[config.mk]
export PLATFORM = asap7
export DESIGN_NAME = bcd_sum_display
export DESIGN_NICKNAME = d
export VERILOG_FILES = /design/src/rtl/bcd_sum_display.sv
export SDC_FILE = /design/constraint.sdc
export NUM_CORES = 1
export LEC_CHECK = 0
export ABC_AREA = 1
export BUFFER_PORTS_ARGS = -buffer_cell BUFx2_ASAP7_75t_R
export CORE_MARGIN = 1
export CORE_UTILIZATION = 60
export CORNER = TC
export DETAILED_ROUTE_END_ITERATION = 8
export PLACE_DENSITY_LB_ADDON = 0.12
export SYNTH_ARGS = -nofsm -noshare
export SYNTH_HDL_FRONTEND = slang
export SYNTH_SLANG_ARGS = --single-unit
[constraint.sdc]
# times in ps, capacitances in fF
create_clock -name clk -period 390 [get_ports clk]
set_input_delay 0 -clock clk [delete_from_list [all_inputs] [get_ports clk]]
set_output_delay 0 -clock clk [all_outputs]
set_load 2 [all_outputs]
[src/rtl/bcd_sum_display.sv]
// ---------------------------------------------------------------------------
// bcd_sum_display
//
// Takes a 17-bit BCD sum (carry digit plus four BCD digits) through a
// valid/ready handshake, holds it in a pending buffer and copies it to the
// display buffer only at frame boundaries. The five digits are time-multiplexed
// onto one seven-segment bus. Each digit slot starts with a few dark cycles to
// stop ghosting, and leading zeros can be blanked.
//
// Optional feature macro: BCD_DISP_DP_EN
//   When defined, the block gains a decimal-point position input and a dp
//   output. The position travels through the buffers with the sum.
//
// Parameters:
//   DIV_MAX   cycles per digit slot minus one
//   GAP       dark cycles at the start of each slot
//   BLANK_LZ  1 = blank leading zeros, 0 = show all five digits
//
// Ports:
//   clk         rising-edge clock
//   rst         asynchronous active-high reset
//   in_sum      [16] carry, [15:12] thousands .. [3:0] ones
//   in_valid    in_sum is valid this cycle
//   in_dp_pos   decimal point digit position (BCD_DISP_DP_EN only)
//   in_ready    pending buffer is empty
//   seg         segments a..g on seg[0]..seg[6], active-high
//   an          one-hot digit enable, an[0] = ones .. an[4] = carry
//   dp          decimal point segment (BCD_DISP_DP_EN only)
//   err         displayed value holds a nibble above 9
//   frame_done  one-cycle pulse after each frame boundary
// ---------------------------------------------------------------------------
module bcd_sum_display #(
   parameter int unsigned DIV_MAX  = 49999,
   parameter int unsigned GAP      = 2,
   parameter bit          BLANK_LZ = 1'b1
) (
   input  logic        clk,
   input  logic        rst,
   input  logic [16:0] in_sum,
   input  logic        in_valid,
`ifdef BCD_DISP_DP_EN
   input  logic [2:0]  in_dp_pos,
   output logic        dp,
`endif
   output logic        in_ready,
   output logic [6:0]  seg,
   output logic [4:0]  an,
   output logic        err,
   output logic        frame_done
);

   typedef enum logic {
      SLOT_GAP,
      SLOT_SHOW
   } slot_t;

   localparam logic [19:0] DIV_MAX_C = 20'(DIV_MAX);
   localparam logic [19:0] GAP_C     = 20'(GAP);
   // With no gap configured, every slot begins directly in SHOW.
   localparam slot_t SLOT_START = (GAP == 0) ? SLOT_SHOW : SLOT_GAP;

   logic [19:0]      prescaler;
   logic [2:0]       idx;
   logic             tick;
   logic             boundary;

   logic [16:0]      pending;
   logic             pending_full;
   logic [16:0]      disp;
   logic             accept;

   slot_t            state;
   slot_t            state_next;

   logic [4:0][3:0]  digits;
   logic [4:0]       significant;
   logic [4:0]       keep;
   logic [3:0]       cur_digit;
   logic             cur_keep;

   logic [6:0]       seg_next;
   logic [4:0]       an_next;

`ifdef BCD_DISP_DP_EN
   logic [2:0]       dp_pend;
   logic [2:0]       dp_disp;
   logic             dp_next;
`endif

   function automatic logic [6:0] encode(input logic [3:0] d);
      logic [6:0] s;
      case (d)
         4'd0:    s = 7'h3F;
         4'd1:    s = 7'h06;
         4'd2:    s = 7'h5B;
         4'd3:    s = 7'h4F;
         4'd4:    s = 7'h66;
         4'd5:    s = 7'h6D;
         4'd6:    s = 7'h7D;
         4'd7:    s = 7'h07;
         4'd8:    s = 7'h7F;
         4'd9:    s = 7'h6F;
         default: s = 7'h40;
      endcase
      return s;
   endfunction

   function automatic logic has_bad_nibble(input logic [15:0] v);
      logic bad;
      bad = 1'b0;
      for (int k = 0; k < 4; k++) begin
         if (v[4*k +: 4] > 4'd9) bad = 1'b1;
      end
      return bad;
   endfunction

   assign tick     = (prescaler == DIV_MAX_C);
   assign boundary = tick && (idx == 3'd4);
   assign in_ready = !pending_full;
   assign accept   = in_valid && in_ready;

   // Slot timing: prescaler divides a slot, idx walks the five digits.
   always_ff @(posedge clk or posedge rst) begin
      if (rst) begin
         prescaler <= '0;
         idx       <= '0;
      end else if (tick) begin
         prescaler <= '0;
         idx       <= (idx == 3'd4) ? 3'd0 : idx + 3'd1;
      end else begin
         prescaler <= prescaler + 20'd1;
      end
   end

   // Double buffer. Accept and transfer never collide: accepting needs an
   // empty pending buffer, transferring needs a full one. A sum accepted on
   // the boundary cycle therefore waits for the next boundary.
   always_ff @(posedge clk or posedge rst) begin
      if (rst) begin
         pending      <= '0;
         pending_full <= 1'b0;
         disp         <= '0;
         err          <= 1'b0;
`ifdef BCD_DISP_DP_EN
         dp_pend      <= '0;
         dp_disp      <= '0;
`endif
      end else if (boundary && pending_full) begin
         disp         <= pending;
         pending_full <= 1'b0;
         err          <= has_bad_nibble(pending[15:0]);
`ifdef BCD_DISP_DP_EN
         dp_disp      <= dp_pend;
`endif
      end else if (accept) begin
         pending      <= in_sum;
         pending_full <= 1'b1;
`ifdef BCD_DISP_DP_EN
         dp_pend      <= in_dp_pos;
`endif
      end
   end

   // Slot FSM state register; the state describes the current prescaler value.
   always_ff @(posedge clk or posedge rst) begin
      if (rst) state <= SLOT_START;
      else     state <= state_next;
   end

   // Slot FSM next state: dark for the first GAP cycles of each slot.
   always_comb begin
      state_next = state;
      if (tick) begin
         state_next = SLOT_START;
      end else if ((prescaler + 20'd1) >= GAP_C) begin
         state_next = SLOT_SHOW;
      end
   end

   assign digits = {{3'b000, disp[16]}, disp[15:0]};

   // A digit counts as significant if it is nonzero or holds the point;
   // everything above the highest significant digit is blanked.
   always_comb begin
      significant = '0;
      for (int k = 0; k < 5; k++) begin
         significant[k] = (digits[k] != 4'd0);
      end
`ifdef BCD_DISP_DP_EN
      if (dp_disp < 3'd5) significant[dp_disp] = 1'b1;
`endif
   end

   always_comb begin
      keep    = '0;
      keep[4] = significant[4];
      for (int k = 3; k >= 0; k--) begin
         keep[k] = keep[k+1] | significant[k];
      end
      keep[0] = 1'b1;
      if (!BLANK_LZ) keep = 5'b11111;
   end

   always_comb begin
      cur_digit = digits[0];
      cur_keep  = keep[0];
      case (idx)
         3'd1: begin cur_digit = digits[1]; cur_keep = keep[1]; end
         3'd2: begin cur_digit = digits[2]; cur_keep = keep[2]; end
         3'd3: begin cur_digit = digits[3]; cur_keep = keep[3]; end
         3'd4: begin cur_digit = digits[4]; cur_keep = keep[4]; end
         default: ;
      endcase
   end

   // Slot FSM outputs, registered below for one cycle of latency.
   always_comb begin
      seg_next = '0;
      an_next  = '0;
`ifdef BCD_DISP_DP_EN
      dp_next  = 1'b0;
`endif
      if (state == SLOT_SHOW && cur_keep) begin
         an_next  = 5'b00001 << idx;
         seg_next = encode(cur_digit);
`ifdef BCD_DISP_DP_EN
         dp_next  = (dp_disp == idx);
`endif
      end
   end

   always_ff @(posedge clk or posedge rst) begin
      if (rst) begin
         seg        <= '0;
         an         <= '0;
         frame_done <= 1'b0;
`ifdef BCD_DISP_DP_EN
         dp         <= 1'b0;
`endif
      end else begin
         seg        <= seg_next;
         an         <= an_next;
         frame_done <= boundary;
`ifdef BCD_DISP_DP_EN
         dp         <= dp_next;
`endif
      end
   end

endmodule

Word-level counts from Yosys, hierarchy flattened
Memory sizes are Yosys's and may differ from the RTL's.
Index checks and enable logic that the tools add are counted.

operators by class
  add/subtract/negate cells = 2
  $lt $le $gt $ge = 5
  eq/ne operators = 5
  shift operators = 1
  mux-type cells = 14
  bitwise gates (word level) = 4
  reductions and logical operators = 11

operators with widths
  cell                                                                 count
  adder 20 x 1 -> 20 bit (second input constant)                       1
  == test 20 x 16 -> 1 bit (second input constant)                     1
  greater-or-equal comparator 20 x 2 -> 1 bit (second input constant)  1
  2-to-1 mux 20 bit                                                    1
  greater-than comparator 4 bit (second input constant)                4
  case mux 4 bit (4 select lines)                                      1
  nonzero test 4 bit                                                   3
  2-to-1 mux 1 bit                                                     8
  2-to-1 mux 7 bit                                                     1
  == test 3 x 2 -> 1 bit (second input constant)                       2
  2-to-1 mux 5 bit                                                     1
  << shifter 1 x 3 -> 5 bit (first input constant)                     1
  logical AND 1 bit                                                    4
  case mux 1 bit (4 select lines)                                      1
  nonzero test 2 bit                                                   2
  adder 3 x 1 -> 3 bit (second input constant)                         1
  == test 3 x 1 -> 1 bit (second input constant)                       1
  == test 3 bit (second input constant)                                1
  2-to-1 mux 3 bit                                                     1
  bitwise OR 1 bit                                                     3
  AND reduction 2 bit                                                  1
  logical NOT 1 bit                                                    1
  NOT 1 bit                                                            1

storage, ports and cells
  bits in registers = 73
  ROM bits = 112
  input port bits = 20
  output and inout bits = 15
  logic and storage cells = 53
  memories kept = 1

memories
  memory            depth  width  read ports  clocked after memory_dff  write ports  RTL line  text
  (name not given)  16     7      1           0                         0            92        case (d)

Depth between registers and ports, before layout
Gate-level depths: netlist of run 1.

  depth in word-level cells = 7
  gate-level depth with buffers = 11
  mapped depth without buffers = 11

Worst setup path after synthesis of run 1
OpenSTA, ideal clock, no wires.

  path kind = register -> register
  from = register prescaler[0]
  to = register state
  library setup time = 28.6 ps
  arrival time = 286.7 ps
  data required time = 361.4 ps
  setup slack = 74.7 ps
  cell stages (with the launch flop) = 9
  path buffers = 0
  clock period less this slack = 315.3 ps
  cells stage by stage = DFFASRHQNx1 -> NOR3x1 -> NAND3x1 -> NOR3x1 -> NAND2x1 -> XNOR2x2 -> NAND3x1 -> NOR2x1 -> AOI21x1

on the way
  cells in the longest elaborated chain, start to end = 3
  elaborated cells between the ends (all ways) = 5
  those cells by class = add/sub: 1; order compare: 1; eq/ne: 1; mux: 1; reduce/logical: 1

RTL lines
  what                                         RTL line  text
  start: declaration                           62        logic [19:0] prescaler;
  start signal: assignment                     131       prescaler <= prescaler + 20'd1;
  adder 20 x 1 -> 20 bit                       175       end else if ((prescaler + 20'd1) >= GAP_C) begin
  greater-or-equal comparator 20 x 2 -> 1 bit  175
  nonzero test 2 bit (no line)                 -
  end signal: assignment                       167       else state <= state_next;
  end: declaration                             72        slot_t state;

Several ways; a longest one is shown, not always the timed one.
A chain may end at the register's enable or synchronous reset.

Worst setup path in the final report of run 1
  from = register prescaler[0]
  to = register pending_full

on the way
  cells in the longest elaborated chain, start to end = 4
  elaborated cells between the ends (all ways) = 5
  those cells by class = eq/ne: 1; mux: 1; reduce/logical: 3

RTL lines
  what                                                    RTL line  text
  == test 20 x 16 -> 1 bit *                              117       assign tick = (prescaler == DIV_MAX_C);
  logical AND 1 bit *                                     118       assign boundary = tick && (idx == 3'd4);
  named net boundary                                      65        logic boundary;
  logical AND 1 bit *                                     148       end else if (boundary && pending_full) begin
  2-to-1 mux 1 bit or nonzero test 2 bit (tied branches)  -
  end signal: assignment                                  141       pending_full <= 1'b0;
  end signal: assignment                                  150       pending_full <= 1'b0;
  end signal: assignment                                  157       pending_full <= 1'b1;
  end: declaration                                        68        logic pending_full;

Mark *: on every way through the listed nets, which the timed path passes. The rest lies on a longest branch.

==> flow_metrics.tcl, run 1 <==
set metrics [dict create \
    status "complete, no violations" \
    syn_avg_cell_area_um2 0.143 \
    required_ps 438 \
    synthTopCellsByArea "DFFASRHQNx1 49%, NOR2x1 10%, INVx1 5.6%, AO21x1 4.3%, AOI21x1 4.1%" \
    synth_area_um2 56.5 \
    final.period_utilization_pct 89.6 \
    m4_usage_pct 3.00 \
    place_area_um2 63.9 \
    r2r_start "prescaler[0]" \
    path_max_fanout 13 \
    grt_use_total_pct 9.02 \
    core_um2 91.3 \
    cts_sinks 73 \
    grt_overflow 0 \
    path_cells "NOR2x2, AND2x4, AND3x2, NAND2x2, NOR2x2, NAND2x2, BUFx3, OA21x2, BUFx2" \
    synthTopCellsByCount "73 x DFFASRHQNx1, 72 x INVx1, 67 x NOR2x1, 28 x AO21x1, 26 x NAND2x1" \
    first_pass_iters 4 \
    grt_pass1_wl_mm 1.60 \
    maxSlewViolCount 0 \
    wl_per_cell_um 1.48 \
    routed_wl_um 974 \
    syn_inst 395 \
    drive_above_1_share_pct 32.3 \
    grt_max_degree 45 \
    worst_slew_margin_rel_pct 39.4 \
    hold_start "in_sum[5]" \
    die_width_um 11.7 \
    io_pins 35 \
    drtAntennaViolNets 0 \
    tightest_slew_ps 194 \
    start_kind "flip-flop" \
    p_leak_uw 0.0533 \
    rsz0062_at_grt "false" \
    yosys_warnings 1 \
    ys_ff_latch 73 \
    fin_area_um2 70.2 \
    multi_input_area_um2 24.8 \
    cts_tree "done" \
    skew_ps 5.75 \
    areaGrowthSynthToFinish_pct 24.3 \
    cts_buffers 9 \
    fmax_mhz 2860 \
    critPathKind "flip-flop to flip-flop" \
    hold_depth 5 \
    post-dp-hpwl_um 670 \
    h-tree-depth 3 \
    synthFlopType "DFFASRHQNx1" \
    drc_errors 0 \
    regArea_um2 27.7 \
    ys_seq_area_share_pct 49.0 \
    yosysTopAreaCell "DFFASRHQNx1" \
    drv_cap 0 \
    yosysUniqueCellTypes 33 \
    finalSetupTns_ps 0 \
    clkLatencyLatePin_ps 64 \
    fin_total_pwr_uw 311 \
    ys_async_sr_fraction_pct 100 \
    fill_cells 441 \
    die_h_um 11.7 \
    io_buffers 34 \
    use_m2_pct 20.4 \
    vias_per_cell 5.82 \
    crit_arrival_ps 398 \
    vdd_ir_drop_max_uv 1370 \
    cts_resized 0 \
    initial_core_util_pct 61.8 \
    final-setup-viol-count 0 \
    num_vias 3821 \
    grt_pass1_vias 3592 \
    dieArea_um2 137 \
    layout.nets 603 \
    hold_class "primary input to flip-flop" \
    cellPowerDensity_mw_per_mm2 4440 \
    final.min_clock_period_ps 349 \
    grt.busiest_layer "M2" \
    cts_max_path_buffers 2 \
    drt_iter0_drc 84 \
    antenna-diode-count 0 \
    rows 35 \
    critPathLaunch "prescaler[0]" \
    routabilityCongestion 0.585 \
    yosysMostFrequentCell "DFFASRHQNx1" \
    r2r_cells 9 \
    yosysTopAreaCellShare_pct 49.0 \
    use_m3_pct 18.5 \
    root_buffer "BUFx2" \
    finalHoldViolations 0 \
    endpoint_kind "flip-flop" \
    slowest_stage "DFFASRHQNx1" \
    clk_pin_slew_ps 34 \
    cp_slowest_stage_delay_ps 88 \
]
cells by family after synthesis:
group | share of synthesized area, %
other cells | 0.0774
simple gates | 27.1
flops | 49.0
buf+inv | 6.94
compound gates | 13.8
xor+xnor | 3.12
through the flow:
step | worst slack [ps] | cells | util (%) | hold slack [ps]
3_5_place_dp | 62.3 | 570 | 70.0 | 24.8
2_1_floorplan | 74.7 | 467 | - | 7.90
5_1_grt | 26.5 | 656 | 76.9 | 0.313
3_3_place_gp | 65.6 | 570 | 70.0 | 24.5
6_report | 40.5 | 656 | 76.9 | 3.94
4_1_cts | 42.5 | 651 | 76.5 | 0.231
critical path: cells and delay by family (launching register included):
family                 cells  cell delay [ps]
buffers and inverters      2               57
AOI/OAI and AO/OA          1               25
DFF                        1               88
and+or+nand+nor            6              158
final cells by class:
cell class,instances,area share [%]
Sequential cell,73,39.4
Clock buffer,11,1.14
Timing Repair Buffer,111,11.7
Multi-Input combinational cell,242,35.4
Tap cell,70,2.91
Clock inverter,3,0.332
Tie cell,73,4.55
Inverter,73,4.59
layout by cell type (no fill, tap or decap):
cell type,count
AND3x1,8
AND3x2,1
BUFx2,117
AND4x1,5
AO21x2,10
NAND2x2,5
NOR2x2,3
OA211x2,2
TIEHIx1,73
XOR2x2,10
AOI21x1,20
INVx2,2
INVx1,71
OR3x1,1
INVx3,2
AND2x2,17
NAND3x1,5
DFFASRHQNx1,73
AND2x4,1
OA21x2,9
OR4x1,2
AO32x1,1
BUFx3,4
AND5x1,2
NAND2x1,26
AO21x1,28
OR2x2,3
INVx4,1
BUFx6f,1
AOI22x1,1
NOR2x1,67
XNOR2x2,1
NOR3x1,9
OAI21x1,5
power by group:
| part | internal, µW | switching, µW | total (µW) |
|---|---|---|---|
| clock network | 31.4 | 73.4 | 105 |
| registers | 153 | 9.14 | 162 |
| logic | 24.1 | 20.2 | 44.3 |
worst paths after layout:
kind,to,slack (ps)
worst max-delay path,pending_full,41
worst min-delay path,pending[5],4
worst max register to register,pending_full,41
worst min register to register,state,62
max in group asynchronous,disp[4],273
min in group asynchronous,prescaler[1],6
per-layer routing:
layer / routed length [µm] / share of wire, %
M2: 358 / 37
M3: 494 / 51
M4: 101 / 10
M5: 20 / 2.1
M6: 0 / 0
M7: 0 / 0
state kept, by name (all words and copies together), names as in the netlist:
signal / cells
prescaler: 20
frame_done: 1
pending_full: 1
idx: 3
pending: 17
seg: 7
state: 1
disp: 17
err: 1
an: 5
what timing repair did:
| item | 4_1_cts | 5_1_grt |
|---|---|---|
| hold buffers | 67 | 5 |
| setup buffers | 0 | 0 |
| hold endpoints to repair | 61 | 5 |
Power figures use the tool's default switching activity.
==> run 2: changes to the inputs <==
--- a/config.mk
+++ b/config.mk
@@ -8,10 +8,11 @@
 export ABC_AREA = 1
 export BUFFER_PORTS_ARGS = -buffer_cell BUFx2_ASAP7_75t_R
 export CORE_MARGIN = 1
-export CORE_UTILIZATION = 60
+export CORE_UTILIZATION = 54
 export CORNER = TC
 export DETAILED_ROUTE_END_ITERATION = 8
-export PLACE_DENSITY_LB_ADDON = 0.12
+export PLACE_DENSITY = 0.78
+export SLEW_MARGIN = 5
 export SYNTH_ARGS = -nofsm -noshare
 export SYNTH_HDL_FRONTEND = slang
 export SYNTH_SLANG_ARGS = --single-unit
==> constraint.sdc (replaced) <==
# times in ps, capacitances in fF
create_clock -name clk -period 300 [get_ports clk]
set_input_delay 0 -clock clk [delete_from_list [all_inputs] [get_ports clk]]
set_output_delay 0 -clock clk [all_outputs]
set_load 2 [all_outputs]
==> flow_metrics.tcl, run 2 (synthesis gave the netlist of run 1 again) <==
set metrics [dict create \
    status "finished, violations left" \
    violations "negative setup slack" \
    r2r_start "idx[0]" \
    largest_register_ffs 20 \
    fmax_mhz 3300 \
    cts_max_path_buffers 2 \
    drt_iter0_drc 110 \
    first_pass_iters 4 \
    p_switching_uw 141 \
    crit_arrival_ps 348 \
    h-tree-depth 3 \
    critPathLaunch "idx[0]" \
    r2r_slack_ps -3 \
    root_buffer "BUFx2" \
    endpoint "seg[1]" \
    clkPwrFrac_pct 38.8 \
    final-setup-viol-count 9 \
    r2r-end "seg[1]" \
    switching_share_pct 32.0 \
    critPathKind "flip-flop to flip-flop" \
    seq_power_share_pct 47.8 \
    cts_sinks 73 \
    fill_cells 444 \
    finalHoldViolations 0 \
    drive_above_1_share_pct 41.4 \
    regMostFlops "prescaler" \
    cts_tree "done" \
    multi_input_area_um2 26.5 \
    grt_use_total_pct 9.20 \
    rsz0062_at_grt "true" \
    vdd_ir_drop_max_uv 2410 \
    regArea_um2 27.7 \
    r2r_cells 9 \
    antenna-diode-count 0 \
    p_leak_uw 0.0673 \
    initial_core_util_pct 55.7 \
    die_h_um 12.2 \
    rows 37 \
    io_pins 35 \
    final.min_clock_period_ps 303 \
    vias_per_cell 5.79 \
    core_um2 101 \
    grt_pass1_wl_mm 1.81 \
    final.period_utilization_pct 101 \
    die_width_um 12.2 \
    routed_wl_mm 1.08 \
    clk_pin_slew_ps 38 \
    io_buffers 34 \
    wl_per_cell_um 1.50 \
    start_kind "flip-flop" \
    reg_top3 "prescaler: 20 flops, disp: 17 flops, pending: 17 flops" \
    p_comb_share_pct 13.5 \
    worst_slack_ps -2.93 \
    layout_commonest_cell "BUFx2" \
    grt_pass1_vias 3936 \
    hold_class "primary input to asynchronous set/reset pin" \
    required_ps 345 \
    routabilityCongestion 0.572 \
    worst_slew_margin_rel_pct 53.2 \
    endpoint_kind "flip-flop" \
    layout.nets 658 \
    drv_cap 0 \
    grt_max_degree 35 \
    fin_area_um2 77.4 \
    path_max_fanout 7 \
    post-dp-hpwl_um 696 \
    cellPowerDensity_mw_per_mm2 5710 \
    tightest_slew_ps 150 \
    cts_buffers 9 \
    fin_total_pwr_uw 442 \
    areaGrowthSynthToFinish_pct 37.0 \
    clkLatencyLatePin_ps 66 \
    skew_ps 6.85 \
    num_vias 4153 \
    place_area_um2 67.7 \
    dieArea_um2 150 \
    p_int_uw 300 \
    drtAntennaViolNets 0 \
    final_cell_mix "120 x BUFx2, 73 x DFFASRHQNx1, 73 x TIEHIx1" \
    drc_errors 0 \
    maxSlewViolCount 0 \
    grt_overflow 0 \
]
## run 2: cell count changes in the layout (fill, tap and decap cells not counted), sizes merged
| cell | before | now |
|---|---|---|
| BUF | 122 | 178 |
| INV | 76 | 77 |
## run 2: how the worst min path moves through the flow
| stage | start | end | slack (ps) | cells after the start |
|---|---|---|---|---|
| floorplan | in_sum[12] | pending[12] | 8 | 1 |
| global placement | in_sum[9] | pending[9] | 25 | 2 |
| detailed placement | in_sum[14] | pending[14] | 25 | 2 |
| CTS | in_valid | pending_full | 0.5 | 5 |
| global route | rst | pending[10] | 1 | 6 |
| finish | rst | pending[10] | 6 | 6 |
## run 2: layout make-up
cell class / count / share of cell area, %
tie: 73 / 4.13
sequential: 73 / 35.8
inverter: 73 / 4.26
clock inverter: 4 / 0.396
multi-input combinational: 242 / 34.3
tap: 74 / 2.79
clock buffer: 12 / 1.53
timing repair buffer: 166 / 16.9
## run 2: critical path: stages, from the launching register on
cell	delay, ps
DFFASRHQNx1	72
BUFx3	28
AND2x4	21
NAND2x2	16
AND2x4	25
INVx3	8
OA211x2	36
AOI21x1	33
NAND2x2	25
AOI21x1	17
## run 2: layer usage
layer	global-route usage (%)	routed length [µm]	vias to the layer above	part of all wire, %
M1	-	-	1642	-
M2	20.9	383	2261	36
M3	19.2	560	223	52
M4	2.19	101	27	9.4
M5	2.71	29	0	2.7
M6	0	0	0	0
M7	0	0	-	0
## run 2: power by group through the flow
stage	Sequential (µW)	Combinational, µW	Clock, µW
final	211	59.5	171
after global routing	211	62.6	182
after CTS	210	56.5	171
after detailed placement	217	34.5	0
after global placement	217	34.0	0
after floorplan	216	27.2	0
## run 2: metrics by stage
step	hold WS, ps	setup WS [ps]	utilization [%]	std cells	setup TNS [ps]
2_1_floorplan	7.90	-6.80	-	467	-7.04
3_3_place_gp	24.6	-9.04	66.7	610	-52.9
3_5_place_dp	24.8	-16.4	66.7	610	-106
4_1_cts	0.458	-4.30	74.6	711	-11.8
5_1_grt	1.19	-11.6	76.3	717	-89.1
6_report	5.80	-2.93	76.3	717	-20.5
## run 2: timing repair
item / in CTS / in global routing
hold buffers: 76 / 1
pin swaps: 6 / 18
gates resized for setup: 4 / 19
setup buffers: 9 / 5
endpoints found under the hold margin: 50 / 1
setup endpoints to repair: 12 / 17
==> run 3: changes to the inputs <==
--- a/config.mk
+++ b/config.mk
@@ -5,13 +5,12 @@
 export SDC_FILE = /design/constraint.sdc
 export NUM_CORES = 1
 export LEC_CHECK = 0
-export ABC_AREA = 1
 export BUFFER_PORTS_ARGS = -buffer_cell BUFx2_ASAP7_75t_R
 export CORE_MARGIN = 1
-export CORE_UTILIZATION = 54
+export CORE_UTILIZATION = 50
 export CORNER = TC
 export DETAILED_ROUTE_END_ITERATION = 8
-export PLACE_DENSITY = 0.78
+export PLACE_DENSITY = 0.73
 export SLEW_MARGIN = 5
 export SYNTH_ARGS = -nofsm -noshare
 export SYNTH_HDL_FRONTEND = slang
==> flow_metrics.tcl, run 3 <==
set metrics [dict create \
    vdd_ir_drop_max_uv 2650 \
    dp_cells 545 \
    final-setup-viol-count 28 \
    syn_avg_cell_area_um2 0.156 \
    drv_cap 0 \
    clk_pin_slew_ps 35 \
    ys_async_sr_fraction_pct 100 \
    r2r_slack_ps -40 \
    grt_use_total_pct 8.89 \
    final.min_clock_period_ps 340 \
    start_kind "flip-flop" \
    h-tree-depth 3 \
    cts_tree "done" \
    yosysTopAreaCellShare_pct 52.6 \
    core_um2 102 \
    rows 37 \
    stdcell_count 649 \
    drt_iter0_drc 91 \
    largest_register_ffs 20 \
    cts_buffers 9 \
    final.period_utilization_pct 113 \
    violations "negative setup slack" \
    maxSlewViolCount 0 \
    r2r_cells 7 \
    p_leak_uw 0.0709 \
    dieArea_um2 150 \
    layout.nets 590 \
    ys_seq_area_share_pct 52.6 \
    r2r-end "state" \
    areaGrowthSynthToFinish_pct 40.7 \
    io_pins 35 \
    initial_core_util_pct 51.6 \
    post-dp-hpwl_um 651 \
    cts_sinks 73 \
    io_buffers 34 \
    num_vias 3950 \
    tightest_slew_ps 169 \
    hold_slack_ps 4.75 \
    yosysMostFrequentCell "DFFASRHQNx1" \
    crit_arrival_ps 401 \
    regMostFlops "prescaler" \
    root_buffer "BUFx2" \
    synth_area_um2 52.6 \
    worst_slack_ps -40.0 \
    synthTopCellsByArea "DFFASRHQNx1 53%, NAND2x1 5.5%, OA21x2 5.4%, AND2x2 4.8%, AOI21x1 4.2%" \
    drc_errors 0 \
    drtAntennaViolNets 0 \
    required_ps 361 \
    die_h_um 12.3 \
    status "finished, violations left" \
    yosysTopAreaCell "DFFASRHQNx1" \
    syn_inst 338 \
    grt_pass1_wl_mm 1.74 \
    synthFlopType "DFFASRHQNx1" \
    skew_ps 6.80 \
    die_width_um 12.3 \
    hold_class "primary input to asynchronous set/reset pin" \
    routed_wl_mm 1.04 \
    endpoint_kind "flip-flop" \
    rsz0062_at_grt "true" \
    finalHoldViolations 0 \
    ys_ff_latch 73 \
    synthTopCellsByCount "73 x DFFASRHQNx1, 33 x NAND2x1, 29 x AND2x2, 29 x INVx1, 28 x OA21x2" \
    fin_total_pwr_uw 451 \
    wl_per_cell_um 1.61 \
    final_cell_mix "118 x BUFx2, 73 x DFFASRHQNx1, 73 x TIEHIx1" \
    antenna-diode-count 0 \
    cts_max_path_buffers 2 \
    vias_per_cell 6.09 \
    r2r_start "prescaler[1]" \
    worst_slew_margin_rel_pct 47.1 \
    first_pass_iters 2 \
    cellPowerDensity_mw_per_mm2 6100 \
    grt_overflow 0 \
    yosysUniqueCellTypes 26 \
    fmax_mhz 2940 \
    drive_above_1_share_pct 48.5 \
    layout_commonest_cell "BUFx2" \
    grt_pass1_vias 3716 \
    path_max_fanout 2 \
    reg_top3 "prescaler: 20 flops, disp: 17 flops, pending: 17 flops" \
    routabilityCongestion 0.529 \
    yosys_warnings 1 \
    grt_max_degree 74 \
    clkLatencyLatePin_ps 66 \
    critPathKind "flip-flop to flip-flop" \
]
[run 3: report_power, final]
| part | switching, µW | internal [µW] | total [µW] |
|---|---|---|---|
| logic | 25.1 | 32.0 | 57.1 |
| clock network | 102 | 81.7 | 184 |
| registers | 9.33 | 201 | 210 |
| total | 137 | 315 | 451 |
[run 3: how the worst max path moves through the flow]
stage            startpoint    end  slack, ps  cells past startpoint
2_1_floorplan  prescaler[0]  state        -88                      8
3_3_place_gp   prescaler[6]  state        -37                      7
3_5_place_dp   prescaler[6]  state        -41                      7
4_1_cts        prescaler[2]  state        -41                      7
5_1_grt        prescaler[1]  state        -51                      7
6_report       prescaler[1]  state        -40                      7
[run 3: cell families (layout without fill, tap and decap cells)]
group                  count (synthesis)  in the layout  share of synthesized area, %
AO/OA/AOI/OAI                         79             80                          16.4
XOR/XNOR                              15             15                          4.58
AND/OR/NAND/NOR                      124            124                          21.5
flip-flops                            73             73                          52.6
buffers and inverters                 46            210                          4.80
other                                  1             73                        0.0832
[run 3: stage by stage]
| stage | area, µm² | setup TNS, ps | util [%] | setup WS, ps |
|---|---|---|---|---|
| 6_report | 74.0 | -532 | 72.6 | -40.0 |
| 5_1_grt | 74.0 | -800 | 72.6 | -51.5 |
| 4_1_cts | 73.5 | -499 | 72.1 | -40.7 |
| 3_5_place_dp | 64.3 | -665 | 63.0 | -41.0 |
| 3_3_place_gp | 64.3 | -536 | 63.0 | -36.8 |
| 2_1_floorplan | 57.0 | -653 | - | -87.7 |
[run 3: repair_timing]
| item | 4_1_cts | 5_1_grt |
|---|---|---|
| setup buffers | 10 | 3 |
| hold buffers | 68 | 7 |
| resized for setup | 25 | 6 |
| gates cloned | 3 | 0 |
| endpoints found under the setup margin | 32 | 32 |
| endpoints found under the hold margin | 91 | 45 |
| pin swaps | 9 | 11 |
[run 3: routing by layer]
| layer | share of wire, % | vias up | wire, µm | track usage (%) |
|---|---|---|---|---|
| M7 | 0 | - | 0 | 0 |
| M6 | 0 | 0 | 0 | 0 |
| M5 | 1.4 | 0 | 15 | 1.82 |
| M4 | 7.4 | 22 | 77 | 2.97 |
| M3 | 53 | 193 | 557 | 18.9 |
| M2 | 38 | 2198 | 392 | 19.6 |
| M1 | - | 1537 | - | - |
[run 3: cell type report]
class | instances | area, µm²
fillers | 485 | 28.0
flip-flops and latches | 73 | 27.7
multi-input cells | 219 | 24.2
repair buffers | 165 | 13.7
tie cells | 73 | 3.19
well taps | 74 | 2.16
clock buffers | 13 | 1.39
inverters | 29 | 1.39
clock inverters | 3 | 0.248
[run 3: worst max-delay path: stages, from the launching register on]
cell and delay [ps]:
DFFASRHQNx1 69, OR5x1 53, OR3x1 34, OR5x1 43, OR4x1 44, NOR2x1 19
XNOR2x2 39, OA33x2 36
